<file path="src/rtl/fetch_stage.sv">
// Instruction-fetch stage: owns the fetch PC, issues credit-limited requests to
// instruction memory, buffers responses and drives the IF/ID pipeline register.
module fetch_stage #(
    parameter logic [31:0] RESET_PC   = 32'h0000_0000,
    parameter int          FIFO_DEPTH = 2
) (
    input  logic        clk,
    input  logic        rst_n,
    output logic        imem_req_valid,
    input  logic        imem_req_ready,
    output logic [31:0] imem_req_addr,
    input  logic        imem_rsp_valid,
    input  logic [31:0] imem_rsp_data,
    input  logic        redirect,
    input  logic [31:0] redirect_pc,
    input  logic        stall_D,
    input  logic        flush_D,
    output logic [31:0] instruction_D,
    output logic [31:0] pc_D,
    output logic [31:0] pc_plus4_D,
    output logic        valid_D
);

    localparam int PTR_W = $clog2(FIFO_DEPTH);
    localparam int CNT_W = $clog2(FIFO_DEPTH + 1);
    localparam logic [CNT_W:0] DEPTH_C = (CNT_W + 1)'(FIFO_DEPTH);

    logic             active_q;
    logic [31:0]      pc_f_q, pc_f_d;
    logic [CNT_W-1:0] outst_q, outst_d;
    logic [CNT_W-1:0] discard_q, discard_d;
    logic [CNT_W-1:0] fifo_cnt_q, fifo_cnt_d;
    logic [PTR_W-1:0] fifo_rd_q, fifo_rd_d;
    logic [PTR_W-1:0] fifo_wr_q, fifo_wr_d;
    logic [PTR_W-1:0] pend_rd_q, pend_rd_d;
    logic [PTR_W-1:0] pend_wr_q, pend_wr_d;

    logic [31:0] id_instr_q, id_instr_d;
    logic [31:0] id_pc_q, id_pc_d;
    logic [31:0] id_pc4_q, id_pc4_d;
    logic        id_valid_q, id_valid_d;

    logic [FIFO_DEPTH-1:0][31:0] fifo_pc_w;
    logic [FIFO_DEPTH-1:0][31:0] fifo_data_w;
    logic [FIFO_DEPTH-1:0][31:0] pend_pc_w;

    logic [CNT_W:0] credit_used;
    logic           req_fire;
    logic           rsp_keep;
    logic           fifo_empty;
    logic           id_kill;
    logic           id_load;
    logic           fifo_pop;
    logic           fifo_push;
    logic           bypass;
    logic [31:0]    rsp_pc;

    // Every in-flight request plus every buffered entry holds one credit, so a
    // response always has a FIFO slot waiting for it.
    assign credit_used    = {1'b0, outst_q} + {1'b0, fifo_cnt_q};
    assign imem_req_valid = active_q && !redirect && (credit_used < DEPTH_C);
    assign imem_req_addr  = pc_f_q;
    assign req_fire       = imem_req_valid && imem_req_ready;

    assign rsp_keep   = imem_rsp_valid && (discard_q == '0);
    assign rsp_pc     = pend_pc_w[pend_rd_q];
    assign fifo_empty = (fifo_cnt_q == '0);

    assign id_kill   = redirect || flush_D;
    assign id_load   = !id_kill && !stall_D;
    assign fifo_pop  = id_load && !fifo_empty;
    assign bypass    = id_load && fifo_empty && rsp_keep;
    assign fifo_push = rsp_keep && !redirect && !bypass;

    always_comb begin
        pc_f_d     = pc_f_q;
        outst_d    = outst_q + CNT_W'(req_fire) - CNT_W'(imem_rsp_valid);
        discard_d  = discard_q;
        fifo_cnt_d = fifo_cnt_q;
        fifo_rd_d  = fifo_rd_q;
        fifo_wr_d  = fifo_wr_q;
        pend_rd_d  = pend_rd_q + PTR_W'(imem_rsp_valid);
        pend_wr_d  = pend_wr_q + PTR_W'(req_fire);

        if (redirect) begin
            pc_f_d     = redirect_pc & ~32'h0000_0003;
            // Whatever is still in flight after this cycle belongs to the old path.
            discard_d  = outst_q - CNT_W'(imem_rsp_valid);
            fifo_cnt_d = '0;
            fifo_rd_d  = '0;
            fifo_wr_d  = '0;
        end else begin
            if (req_fire) begin
                pc_f_d = pc_f_q + 32'd4;
            end
            if (imem_rsp_valid && (discard_q != '0)) begin
                discard_d = discard_q - CNT_W'(1);
            end
            fifo_cnt_d = fifo_cnt_q + CNT_W'(fifo_push) - CNT_W'(fifo_pop);
            fifo_rd_d  = fifo_rd_q + PTR_W'(fifo_pop);
            fifo_wr_d  = fifo_wr_q + PTR_W'(fifo_push);
        end
    end

    always_ff @(posedge clk or negedge rst_n) begin
        if (!rst_n) begin
            active_q   <= 1'b0;
            pc_f_q     <= RESET_PC;
            outst_q    <= '0;
            discard_q  <= '0;
            fifo_cnt_q <= '0;
            fifo_rd_q  <= '0;
            fifo_wr_q  <= '0;
            pend_rd_q  <= '0;
            pend_wr_q  <= '0;
        end else begin
            active_q   <= 1'b1;
            pc_f_q     <= pc_f_d;
            outst_q    <= outst_d;
            discard_q  <= discard_d;
            fifo_cnt_q <= fifo_cnt_d;
            fifo_rd_q  <= fifo_rd_d;
            fifo_wr_q  <= fifo_wr_d;
            pend_rd_q  <= pend_rd_d;
            pend_wr_q  <= pend_wr_d;
        end
    end

    // One slot of the prefetch FIFO and of the pending-PC queue per entry.
    genvar gi;
    generate
        for (gi = 0; gi < FIFO_DEPTH; gi++) begin : g_slot
            logic [31:0] fifo_pc_q;
            logic [31:0] fifo_data_q;
            logic [31:0] pend_pc_q;

            always_ff @(posedge clk or negedge rst_n) begin
                if (!rst_n) begin
                    fifo_pc_q   <= '0;
                    fifo_data_q <= '0;
                    pend_pc_q   <= '0;
                end else begin
                    if (fifo_push && (fifo_wr_q == PTR_W'(gi))) begin
                        fifo_pc_q   <= rsp_pc;
                        fifo_data_q <= imem_rsp_data;
                    end
                    if (req_fire && (pend_wr_q == PTR_W'(gi))) begin
                        pend_pc_q <= pc_f_q;
                    end
                end
            end

            assign fifo_pc_w[gi]   = fifo_pc_q;
            assign fifo_data_w[gi] = fifo_data_q;
            assign pend_pc_w[gi]   = pend_pc_q;
        end
    endgenerate

    // IF/ID register: kill beats stall, buffered entries beat the bypass path.
    always_comb begin
        id_instr_d = id_instr_q;
        id_pc_d    = id_pc_q;
        id_pc4_d   = id_pc4_q;
        id_valid_d = id_valid_q;
        if (id_kill) begin
            id_instr_d = '0;
            id_valid_d = 1'b0;
        end else if (!stall_D) begin
            if (fifo_pop) begin
                id_instr_d = fifo_data_w[fifo_rd_q];
                id_pc_d    = fifo_pc_w[fifo_rd_q];
                id_pc4_d   = fifo_pc_w[fifo_rd_q] + 32'd4;
                id_valid_d = 1'b1;
            end else if (bypass) begin
                id_instr_d = imem_rsp_data;
                id_pc_d    = rsp_pc;
                id_pc4_d   = rsp_pc + 32'd4;
                id_valid_d = 1'b1;
            end else begin
                id_instr_d = '0;
                id_valid_d = 1'b0;
            end
        end
    end

    always_ff @(posedge clk or negedge rst_n) begin
        if (!rst_n) begin
            id_instr_q <= '0;
            id_pc_q    <= '0;
            id_pc4_q   <= 32'd4;
            id_valid_q <= 1'b0;
        end else begin
            id_instr_q <= id_instr_d;
            id_pc_q    <= id_pc_d;
            id_pc4_q   <= id_pc4_d;
            id_valid_q <= id_valid_d;
        end
    end

    assign instruction_D = id_instr_q;
    assign pc_D          = id_pc_q;
    assign pc_plus4_D    = id_pc4_q;
    assign valid_D       = id_valid_q;

endmodule

</file>
<file path="config.mk">
export PLATFORM = asap7
export DESIGN_NAME = fetch_stage
export DESIGN_NICKNAME = d
export VERILOG_FILES = /design/src/rtl/fetch_stage.sv
export SDC_FILE = /design/constraint.sdc
export NUM_CORES = 1
export LEC_CHECK = 0
export BUFFER_PORTS_ARGS = -buffer_cell BUFx4_ASAP7_75t_R
export CAP_MARGIN = 10
export CORE_AREA = 1 1 28.4 28.6
export CORNER = BC
export CTS_CLUSTER_DIAMETER = 10
export DETAILED_ROUTE_END_ITERATION = 6
export DIE_AREA = 0 0 29.4 29.6
export GPL_ROUTABILITY_DRIVEN = 0
export PLACE_DENSITY = 0.5
export SETUP_SLACK_MARGIN = 15.0
export SYNTH_ARGS = -nofsm -noshare
export SYNTH_HDL_FRONTEND = slang
export SYNTH_SLANG_ARGS = --single-unit
</file>
<file path="constraint.sdc">
# times in ps, capacitances in fF
create_clock -name clk -period 500 [get_ports clk]
set_clock_uncertainty 20 [all_clocks]
set_input_delay 75 -clock clk [delete_from_list [all_inputs] [get_ports clk]]
set_output_delay 75 -clock clk [all_outputs]
set_load 2 [all_outputs]
</file>
==> results.md, run 1 <==
- Post-DP HPWL: 3930 um
- DRC Markers: 0
- Peak fanout along the critical path: 15
- Post-CTS Setup Bufs: 0
- Reg2reg start: fifo_cnt_q[0]$_DFF_PN0_
- LEAKAGE: 149 nW
- Largest net degree at the start of global routing: 102
- Synth Register Bits: 318
- Nets: 2251
- CTS Root Cell: BUFx8
- CTS Buf Count: 23
- Switching Share: 0.352
- Seq/Total Area, Yosys: 0.491
- Yosys top cell by area: DFFASRHQNx1
- Launch point of the worst path: fifo_cnt_q[0]$_DFF_PN0_
- Pwr dens: 15600 nW/um2
- CTS H-tree lvls: 1
- RSZ-0062 raised after global routing: false
- 1st-iter DRT viols: 437
- Total grt overflow: 0
- Final Hold Slack: 3.50 ps
- Mean area per synthesized cell: 0.146 um2
- Seq pwr share: 0.378
- Row cnt: 101
- Worst vdd rail ir drop: 7070 uV
- Pins over their slew limit: 0
- Worst-Margin Slew: 258 ps
- M2 Usage GRT: 0.220
- Core Region: 745 um2
- Tot GR Track Use: 0.0783
- Internal power: 2.99 mW
- Area grow syn2layout: 20.5%
- Detailed Routing Iterations Pass 1: 5
- Chip width: 29.4 um
- Reg2Reg Depth: 8
- Final Hold Viols: 0
- Hold Buf Count CTS: 35
- Clk sinks: 318
- Most frequent cells in the layout: TIEHIx1 (319), DFFASRHQNx1 (318), AO21x1 (225)
- Reg-to-reg setup timing slack: 113 ps
- Clock transition at the registers of the reported paths: 15 ps
- Wire per inst: 2.36 um
- Post_cts resized: 0
- Max-slew headroom: 0.194
- CTS tree: done
- Crit end category: register
- Setup Viol. Count Final: 0
- Fin crit share: 0.773
- Top-area cell type share of the netlist area: 0.491
- Setup TNS: 0 ps
- Via count: 17266
- Worst skew pair latency: 75 ps
- Total Wirelength: 5780 um
- M3 Track Usage GR: 0.139
- Clk buf depth: 3
- Ys flop type: DFFASRHQNx1
- CP required: 540 ps
- Synthesized netlist cell count: 1685
- Status: finished, final reports clean
- Combinational power share: 0.427
- PortBufs: 192
- Leading cell type in the layout, fill and taps excluded: TIEHIx1
- Chip height: 29.6 um
- Global Route M4 Usage: 0.0177
- NetSw: 1.63 mW
- Vias in the first global route: 15463
- Worst Path Arrival: 427 ps
- RR Endpoint: pc_plus4_D[21]$_DFFE_PN0P_
- Die Area: 870 um2
- Initial core utilization: 0.329
- Max Clock Freq: 2590 MHz
- IO Count: 201
- Share of post-route cells with drive strength above 1: 0.289
- Critical Path Sink: pc_plus4_D[21]$_DFFE_PN0P_
- Min Tclk post-route: 387 ps
- First-pass GRT wire length: 8790 um
- Async SR Flop Fraction: 1.00
- Synth area leaders: DFFASRHQNx1 (49%), AO21x1 (8.0%), OA21x2 (5.4%)
- Crit start category: register
- Final ANT Viol Nets: 0
- Synth unique cells: 38
- Diodes inserted: 0
- Clock network power share: 0.194
- GR peak layer: M2
- Max_cap viols: 0
- Hold Crit Class: input port to register
- Average via count per standard cell: 7.05
- Cell Area, Synth: 245 um2
- WS Path Type: register to register
- Synth Warn #: 1
==> area by class of cell <==
cell class                      count  area (um2)
Fill cell                        3720         449
Sequential cell                   318         121
Multi-Input combinational cell   1079         109
Timing Repair Buffer              265        26.1
Tie cell                          325        14.2
Clock buffer                       29        8.12
Tap cell                          253        7.38
Inverter                          168        7.36
Clock inverter                     13        2.84
==> per-layer routing <==
metal / share of wire / routed length (um)
M7: 0 / 0
M6: 0 / 0
M5: 0.017 / 99
M4: 0.082 / 471
M3: 0.43 / 2510
M2: 0.47 / 2700
==> power by group through the flow <==
stage	combinational, mW	sequential (mW)	clock (mW)
floorplan	1.57	1.74	0
detailed placement	1.97	1.77	0
global placement	1.96	1.77	0
CTS	1.98	1.75	0.916
finish	1.98	1.75	0.899
global route	2.07	1.77	0.946
==> metrics by stage <==
step	total power, mW	utilization	std cells	setup slack (ps)	cell area [um2]
3_5_place_dp	3.74	0.378	2371	81.6	282
2_1_floorplan	3.31	-	2008	180	259
5_1_grt	4.79	0.397	2450	98.9	296
3_3_place_gp	3.73	0.378	2371	84.0	282
6_report	4.62	0.397	2450	113	296
4_1_cts	4.65	0.397	2448	116	295
==> how the worst min path moves through the flow <==
stage	from	to	slack, ps	cells after the start
2_1_floorplan	pc_plus4_D[23]$_DFFE_PN0P_	pc_plus4_D[23]$_DFFE_PN0P_	17	1
3_3_place_gp	pc_D[25]$_DFFE_PN0P_	pc_D[25]$_DFFE_PN0P_	20	1
3_5_place_dp	pc_D[25]$_DFFE_PN0P_	pc_D[25]$_DFFE_PN0P_	20	1
4_1_cts	redirect_pc[17]	imem_req_addr[17]$_DFFE_PN0P_	0.2	2
5_1_grt	imem_rsp_data[13]	g_slot[1].fifo_data_q[13]$_DFFE_PN0P_	0.08	2
6_report	imem_rsp_data[13]	g_slot[1].fifo_data_q[13]$_DFFE_PN0P_	3	2
==> worst max-delay path, cell delays in order, from the launching register on <==
cell         delay, ps
DFFASRHQNx1         58
NAND2x1             39
NAND2x1             49
OAI21x1             44
OA211x2             32
AND3x1              55
BUFx3               28
AND4x1              24
AOI221x1            10
==> state kept, by name, summed over array words and instances (netlist names), 30 cells and up <==
name,count
g_slot.fifo_data_q,64
g_slot.fifo_pc_q,60
g_slot.pend_pc_q,60
imem_req_addr,30
instruction_D,32
pc_D,30
pc_plus4_D,30
==> cell families after synthesis <==
| family | Yosys count | synth area share |
|---|---|---|
| buffers and inverters | 286 | 0.0652 |
| AO/OA/AOI/OAI | 564 | 0.248 |
| flip-flops | 318 | 0.491 |
| XOR/XNOR | 19 | 0.0124 |
| other | 2 | 0.000357 |
| AND/OR/NAND/NOR | 496 | 0.183 |
==> synth_stat cells, drive strengths merged (14+ instances only) <==
library cell	instances
AO221	43
NAND2	101
OA21	131
AOI21	49
OAI21	44
BUF	118
OR2	59
OR3	41
NOR2	151
AO21	226
AND2	82
DFFASRHQN	318
AND3	19
OA211	18
AO32	23
AND4	14
INV	168
(Power assumes the default switching activity.)
==> run 2: changes to the inputs <==
--- a/config.mk
+++ b/config.mk
@@ -5,13 +5,14 @@
 export SDC_FILE = /design/constraint.sdc
 export NUM_CORES = 1
 export LEC_CHECK = 0
+export ABC_AREA = 1
 export BUFFER_PORTS_ARGS = -buffer_cell BUFx4_ASAP7_75t_R
 export CAP_MARGIN = 10
-export CORE_AREA = 1 1 28.4 28.6
+export CORE_AREA = 1 1 29.1 29.3
 export CORNER = BC
 export CTS_CLUSTER_DIAMETER = 10
 export DETAILED_ROUTE_END_ITERATION = 6
-export DIE_AREA = 0 0 29.4 29.6
+export DIE_AREA = 0 0 30.1 30.3
 export GPL_ROUTABILITY_DRIVEN = 0
 export PLACE_DENSITY = 0.5
 export SETUP_SLACK_MARGIN = 15.0
==> constraint.sdc (replaced) <==
# times in ps, capacitances in fF
create_clock -name clk -period 370 [get_ports clk]
set_clock_uncertainty 20 [all_clocks]
set_input_delay 55.5 -clock clk [delete_from_list [all_inputs] [get_ports clk]]
set_output_delay 55.5 -clock clk [all_outputs]
set_load 2 [all_outputs]
==> results.md, run 2 <==
- Via count: 17814 (was 17266)
- Synth Register Bits: 318 (unchanged)
- Wire per inst: 2.12 um (was 2.36 um)
- LEAKAGE: 155 nW (was 149 nW)
- Worst-path cell chain: AND2x2 > NOR2x2 > BUFx3 > NAND2x1 > NAND2x1 > NAND2x1 > NOR2x1 > NAND2x2 > NOR2x2 > NAND2x2 > OAI21x1 > NAND2x1 (was NAND2x1 > NAND2x1 > OAI21x1 > OA211x2 > AND3x1 > BUFx3 > AND4x1 > AOI221x1)
- Chip width: 30.1 um (was 29.4 um)
- Most frequent cells in the layout: AO21x1 (319), TIEHIx1 (319), DFFASRHQNx1 (318) (was TIEHIx1 (319), DFFASRHQNx1 (318), AO21x1 (225))
- Min Tclk post-route: 326 ps (was 387 ps)
- Post-DP HPWL: 4240 um (was 3930 um)
- Post_cts resized: 0 (unchanged)
- 1st-iter DRT viols: 267 (was 437)
- IO Count: 201 (unchanged)
- Total Wirelength: 5890 um (was 5780 um)
- Area of all placed cells without fillers: 318 um2 (was 296 um2)
- Final Power: 6.71 mW (was 4.62 mW)
- Final Hold Viols: 0 (unchanged)
- Synth area leaders: DFFASRHQNx1 (47%), AO21x1 (11%), NOR2x1 (11%) (was DFFASRHQNx1 (49%), AO21x1 (8.0%), OA21x2 (5.4%))
- Nets: 2576 (was 2251)
- Post-CTS Setup Bufs: 0 (unchanged)
- Seq/Total Area, Yosys: 0.466 (was 0.491)
- Detailed Routing Iterations Pass 1: 3 (was 5)
- Die Area: 912 um2 (was 870 um2)
- Fin crit share: 0.881 (was 0.773)
- Crit start category: register (unchanged)
- Delay-heaviest family, CP: simple AND/OR/NAND/NOR gates (unchanged)
- Most used cell along the critical path: NAND2x1 (unchanged)
- CP peak stage delay: 49 ps (was 58 ps)
- Average via count per standard cell: 6.41 (was 7.05)
- Clock transition at the registers of the reported paths: 14 ps (was 15 ps)
- Slowest CP cell: DFFASRHQNx1 (unchanged)
- PortBufs: 192 (unchanged)
- Async SR Flop Fraction: 1.00 (unchanged)
- Max Clock Freq: 3070 MHz (was 2590 MHz)
- RR Endpoint: pc_plus4_D[26]$_DFFE_PN0P_ (was pc_plus4_D[21]$_DFFE_PN0P_)
- Vias in the first global route: 16490 (was 15463)
- Area after DPL: 298 um2 (was 282 um2)
- Final Hold Slack: 3.90 ps (was 3.50 ps)
- First-pass GRT wire length: 9160 um (was 8790 um)
- CTS Root Cell: BUFx8 (unchanged)
- Row cnt: 104 (was 101)
- Hold Buf Count CTS: 122 (was 35)
- Reg2reg start: fifo_cnt_q[1]$_DFF_PN0_ (was fifo_cnt_q[0]$_DFF_PN0_)
- Largest net degree at the start of global routing: 66 (was 102)
- Pwr dens: 21100 nW/um2 (was 15600 nW/um2)
- Reg with most FFs: g_slot.fifo_data_q (unchanged)
- Worst-Margin Slew: 194 ps (was 258 ps)
- Initial core utilization: 0.329 (about the same)
- Crit end category: register (unchanged)
- Status: finished, final reports clean (unchanged)
- CP required: 403 ps (was 540 ps)
- Reg2Reg Depth: 12 (was 8)
- Clock network power share: 0.172 (was 0.194)
- Pins over their slew limit: 0 (unchanged)
- Buf+Inv Stages, Crit Path: 1 (unchanged)
- Diodes inserted: 0 (unchanged)
- Reg-to-reg setup timing slack: 44 ps (was 113 ps)
- Total grt overflow: 0 (unchanged)
- Cell Area, Synth: 259 um2 (was 245 um2)
- Max_cap viols: 0 (unchanged)
- Setup TNS: 0 ps (unchanged)
- Mean area per synthesized cell: 0.137 um2 (was 0.146 um2)
- Ys flop type: DFFASRHQNx1 (unchanged)
- Tot GR Track Use: 0.0773 (was 0.0783)
- Synth unique cells: 36 (was 38)
- WS Path Type: register to register (unchanged)
- Max reg flops: 64 (unchanged)
- Hold Crit Class: input port to register (unchanged)
- Top flop regs: g_slot.fifo_data_q (64), g_slot.fifo_pc_q (60), g_slot.pend_pc_q (60) (unchanged)
- CTS H-tree lvls: 1 (unchanged)
- Post-synth top cells: AO21x1 (319), DFFASRHQNx1 (318), NOR2x1 (312), INVx1 (253), NAND2x1 (200) (was DFFASRHQNx1 (318), AO21x1 (225), INVx1 (168), NOR2x1 (150), OA21x2 (131))
- CTS Buf Count: 23 (unchanged)
- Share of post-route cells with drive strength above 1: 0.222 (was 0.289)
- Clk buf depth: 3 (unchanged)
- Final ANT Viol Nets: 0 (unchanged)
- Switching Share: 0.400 (was 0.352)
- Worst vdd rail ir drop: 6470 uV (was 7070 uV)
- Top-area cell type share of the netlist area: 0.466 (was 0.491)
- Chip height: 30.3 um (was 29.6 um)
- Internal power: 4.03 mW (was 2.99 mW)
- Yosys top cell by area: DFFASRHQNx1 (unchanged)
- Seq pwr share: 0.352 (was 0.378)
- Critical Path Sink: pc_plus4_D[26]$_DFFE_PN0P_ (was pc_plus4_D[21]$_DFFE_PN0P_)
- Synth Warn #: 1 (unchanged)
- Combinational power share: 0.476 (was 0.427)
- Clk sinks: 318 (unchanged)
- Peak fanout along the critical path: 10 (was 15)
- Critical path depth in cells: 12 (was 8)
- Launch point of the worst path: fifo_cnt_q[1]$_DFF_PN0_ (was fifo_cnt_q[0]$_DFF_PN0_)
- Core Region: 787 um2 (was 745 um2)
- Worst skew pair latency: 74 ps (was 75 ps)
- Area grow syn2layout: 23.0% (was 20.5%)
- DRC Markers: 0 (unchanged)
- CTS tree: done (unchanged)
- NetSw: 2.68 mW (was 1.63 mW)
- Worst Path Arrival: 359 ps (was 427 ps)
- Setup Viol. Count Final: 0 (unchanged)
- Synthesized netlist cell count: 1893 (was 1685)
- Cell with the most instances after synthesis: AO21x1 (was DFFASRHQNx1)
- RSZ-0062 raised after global routing: false (unchanged)
- Max-slew headroom: 0.394 (was 0.194)
[run 2: cell count changes after synthesis, moves of 55 or more]
cell     delta
NOR2x1    +162
OA21x2    -123
NAND2x1    +99
AO21x1     +94
INVx1      +85
OAI21x1    +64
OR2x2      -55
[run 2: worst min-delay path by stage]
stage                                         start                       endpoint  cells past startpoint
after floorplan                               rst_n      pc_plus4_D[2]$_DFFE_PN1P_                      0
after global placement          pc_D[2]$_DFFE_PN0P_            pc_D[2]$_DFFE_PN0P_                      1
after CTS                           redirect_pc[27]  imem_req_addr[27]$_DFFE_PN0P_                      5
after detailed placement  pc_plus4_D[3]$_DFFE_PN0P_      pc_plus4_D[3]$_DFFE_PN0P_                      1
after global routing                redirect_pc[29]  imem_req_addr[29]$_DFFE_PN0P_                      5
final                               redirect_pc[29]  imem_req_addr[29]$_DFFE_PN0P_                      5
[run 2: logic make-up (layout without fill, tap and decap cells)]
| kind of cell | after synthesis | count (layout) | share of synthesized area |
|---|---|---|---|
| DFF | 318 | 318 | 0.466 |
| other | 2 | 325 | 0.000338 |
| xor gates and xnor gates | 33 | 33 | 0.0205 |
| buffers and inverters | 369 | 673 | 0.0779 |
| AOI/OAI and AO/OA | 524 | 524 | 0.203 |
| and+or+nand+nor | 647 | 647 | 0.232 |
[run 2: cell type report]
| class | instances | area [um2] |
|---|---|---|
| clock buffer | 27 | 7.33 |
| clock inverter | 13 | 3.67 |
| fill | 4093 | 469 |
| inverter | 257 | 11.3 |
| multi-input combinational | 1204 | 118 |
| sequential | 318 | 121 |
| tap | 261 | 7.61 |
| tie | 325 | 14.2 |
| timing repair buffer | 376 | 35.3 |
[run 2: metal layers]
layer  track usage  wire length (um)  up-vias
M1               -                 -     6899
M2           0.200              2620    10115
M3           0.150              2750      685
M4          0.0162               398      115
M5          0.0118               120        0
M6               0                 0        0
M7               0                 0        -
[run 2: power by group through the flow]
stage	sequential (mW)	clock (mW)	combinational [mW]
floorplan	2.36	0	2.57
global placement	2.39	0	3.17
detailed placement	2.39	0	3.19
CTS	2.37	1.18	3.23
global route	2.39	1.21	3.38
finish	2.36	1.15	3.20
[run 2: per-stage QoR]
| stage | instances | setup slack, ps | util |
|---|---|---|---|
| floorplan | 2216 | 78.3 | - |
| global placement | 2610 | 37.4 | 0.378 |
| detailed placement | 2610 | 37.6 | 0.378 |
| CTS | 2772 | 43.4 | 0.403 |
| global route | 2781 | 29.2 | 0.404 |
| finish | 2781 | 43.9 | 0.404 |
[run 2: worst register-to-register path: cells and delay by family (launching register included)]
kind	cells	stage delay, ps
AOI/OAI and AO/OA	1	9
DFF	1	49
buffers and inverters	1	30
and+or+nand+nor	10	203
==> run 3: changes to the inputs <==
==> constraint.sdc (replaced) <==
# times in ps, capacitances in fF
create_clock -name clk -period 370 [get_ports clk]
set_clock_uncertainty 20 [all_clocks]
set_input_delay 111 -clock clk [delete_from_list [all_inputs] [get_ports clk]]
set_output_delay 111 -clock clk [all_outputs]
set_load 2 [all_outputs]
==> results.md, run 3 (same netlist as run 2, synthesis figures left out) <==
- Status: finished, final reports clean (unchanged)
- Area grow syn2layout: 22.5% (was 23.0%)
- CTS Root Cell: BUFx8 (unchanged)
- Area of all placed cells without fillers: 317 um2 (was 318 um2)
- Worst-Margin Slew: 162 ps (was 194 ps)
- M2 Usage GRT: 0.203 (was 0.200)
- Worst Path Arrival: 213 ps (was 359 ps)
- Detailed Routing Iterations Pass 1: 4 (was 3)
- LEAKAGE: 159 nW (was 155 nW)
- PortBufs: 192 (unchanged)
- First-pass GRT wire length: 9160 um (about the same)
- WS Path Type: input port to primary output (was register to register)
- Clk sinks: 318 (unchanged)
- Final Hold Slack: 20.2 ps (was 3.90 ps)
- GR peak layer: M2 (unchanged)
- Final Hold Viols: 0 (unchanged)
- Post-CTS Setup Bufs: 0 (unchanged)
- Crit start category: input port (was register)
- Global Route M4 Usage: 0.0162 (about the same)
- Area after DPL: 306 um2 (was 298 um2)
- Clock transition at the registers of the reported paths: 12 ps (was 14 ps)
- Reg with most FFs: g_slot.fifo_data_q (unchanged)
- Max-slew headroom: 0.495 (was 0.394)
- Worst vdd rail ir drop: 6660 uV (was 6470 uV)
- Pins over their slew limit: 0 (unchanged)
- Pre-CTS setup slack: -4.64 ps (was 37.6 ps)
- Core Region: 787 um2 (unchanged)
- Total Wirelength: 5860 um (was 5890 um)
- Chip height: 30.3 um (unchanged)
- M4 wire length: 380 um (was 398 um)
- CTS Buf Count: 24 (was 23)
- Max Clock Freq: 2900 MHz (was 3070 MHz)
- Diodes inserted: 0 (unchanged)
- Worst skew pair latency: 73 ps (was 74 ps)
- CTS tree: done (unchanged)
- Most frequent cells in the layout: AO21x1 (319), TIEHIx1 (319), DFFASRHQNx1 (318) (unchanged)
- Post-DP HPWL: 4340 um (was 4240 um)
- Top flop regs: g_slot.fifo_data_q (64), g_slot.fifo_pc_q (60), g_slot.pend_pc_q (60) (unchanged)
- Min Tclk post-route: 344 ps (was 326 ps)
- Nets: 2533 (was 2576)
- Tot GR Track Use: 0.0774 (was 0.0773)
- Pwr dens: 22100 nW/um2 (was 21100 nW/um2)
- Setup slack after layout: 25.6 ps (was 43.9 ps)
- 1st-iter DRT viols: 378 (was 267)
- IO Count: 201 (unchanged)
- Peak fanout along the critical path: 35 (was 10)
- Final ANT Viol Nets: 0 (unchanged)
- Row cnt: 104 (unchanged)
- DRC Markers: 0 (unchanged)
- Hold Crit Class: register to register (was input port to register)
- WL M3: 2710 um (was 2750 um)
- Max reg flops: 64 (unchanged)
- Fin crit share: 0.931 (was 0.881)
- Vias in the first global route: 16211 (was 16490)
- Initial core utilization: 0.329 (unchanged)
- RSZ-0062 raised after global routing: false (unchanged)
- M2 wire length: 2610 um (was 2620 um)
- CTS H-tree lvls: 1 (unchanged)
- Final Util: 0.403 (was 0.404)
- Die Area: 912 um2 (unchanged)
- Share of post-route cells with drive strength above 1: 0.209 (was 0.222)
- M3 Track Usage GR: 0.148 (was 0.150)
- Wire per inst: 2.14 um (was 2.12 um)
- Chip width: 30.1 um (unchanged)
- Average via count per standard cell: 6.47 (was 6.41)
- Clk buf depth: 3 (unchanged)
- Via count: 17716 (was 17814)
- CP required: 239 ps (was 403 ps)
- Total grt overflow: 0 (unchanged)
- Hold Buf Count CTS: 0 (was 122)
- Crit end category: primary output (was register)
- Largest net degree at the start of global routing: 69 (was 66)
- Max_cap viols: 0 (unchanged)
- Setup Viol. Count Final: 0 (unchanged)
## run 3: cell count changes in the layout (fill, tap and decap cells not counted), moves of 2 or more
| cell | delta |
|---|---|
| BUFx3 | +80 |
| BUFx16f | +2 |
| BUFx6f | +7 |
| CKINVDCx8 | -2 |
| BUFx2 | -131 |
| INVx11 | +2 |
| INVx5 | +2 |
## run 3: stage by stage
step | TNS [ps] | total power [mW] | cells
2_1_floorplan | 0 | 4.93 | 2216
3_5_place_dp | -26.2 | 5.85 | 2697
3_3_place_gp | -15.4 | 5.83 | 2697
4_1_cts | 0 | 7.08 | 2739
5_1_grt | 0 | 7.30 | 2739
6_report | 0 | 7.02 | 2739
## run 3: final cells by class
type                            instances  area, um2
Tap cell                              261       7.61
Timing Repair Buffer                  332       33.8
Multi-Input combinational cell       1204        118
Inverter                              257       11.3
Fill cell                            4031        470
Sequential cell                       318        121
Clock inverter                         13       3.16
Clock buffer                           29       8.03
Tie cell                              325       14.2
## run 3: power by group
part	internal [mW]	leakage, nW	switching, mW
registers	1.99	36.8	0.370
clock network	0.650	9.59	0.570
logic	1.64	112	1.79
total	4.28	159	2.73
## run 3: metal layers
| metal | share of wire | up-vias |
|---|---|---|
| M1 | - | 6814 |
| M2 | 0.45 | 10059 |
| M3 | 0.46 | 718 |
| M4 | 0.065 | 125 |
| M5 | 0.027 | 0 |
| M6 | 0 | 0 |
| M7 | 0 | - |
## run 3: worst paths after layout
path	slack, ps	to	start	depth (start not counted)
worst max-delay path	26	imem_req_valid	redirect	5
worst min-delay path	20	pc_D[2]$_DFFE_PN0P_	pc_D[2]$_DFFE_PN0P_	1
worst max register to register	48	pc_plus4_D[11]$_DFFE_PN0P_	fifo_rd_q$_DFF_PN0_	10
worst min register to register	20	pc_D[2]$_DFFE_PN0P_	pc_D[2]$_DFFE_PN0P_	1
max in group asynchronous	200	g_slot[1].pend_pc_q[22]$_DFFE_PN0P_	rst_n	2
min in group asynchronous	22	pc_D[22]$_DFFE_PN0P_	rst_n	1
## run 3: worst max-delay path, cell delays in order
cell and delay, ps:
BUFx4 18, BUFx6f 21, INVx2 10, AND5x1 29, BUFx4 22
## run 3: timing repair
item,CTS,global route
endpoints found under the hold margin,0,0
endpoints found under the setup margin,1,1
resized for setup,1,2
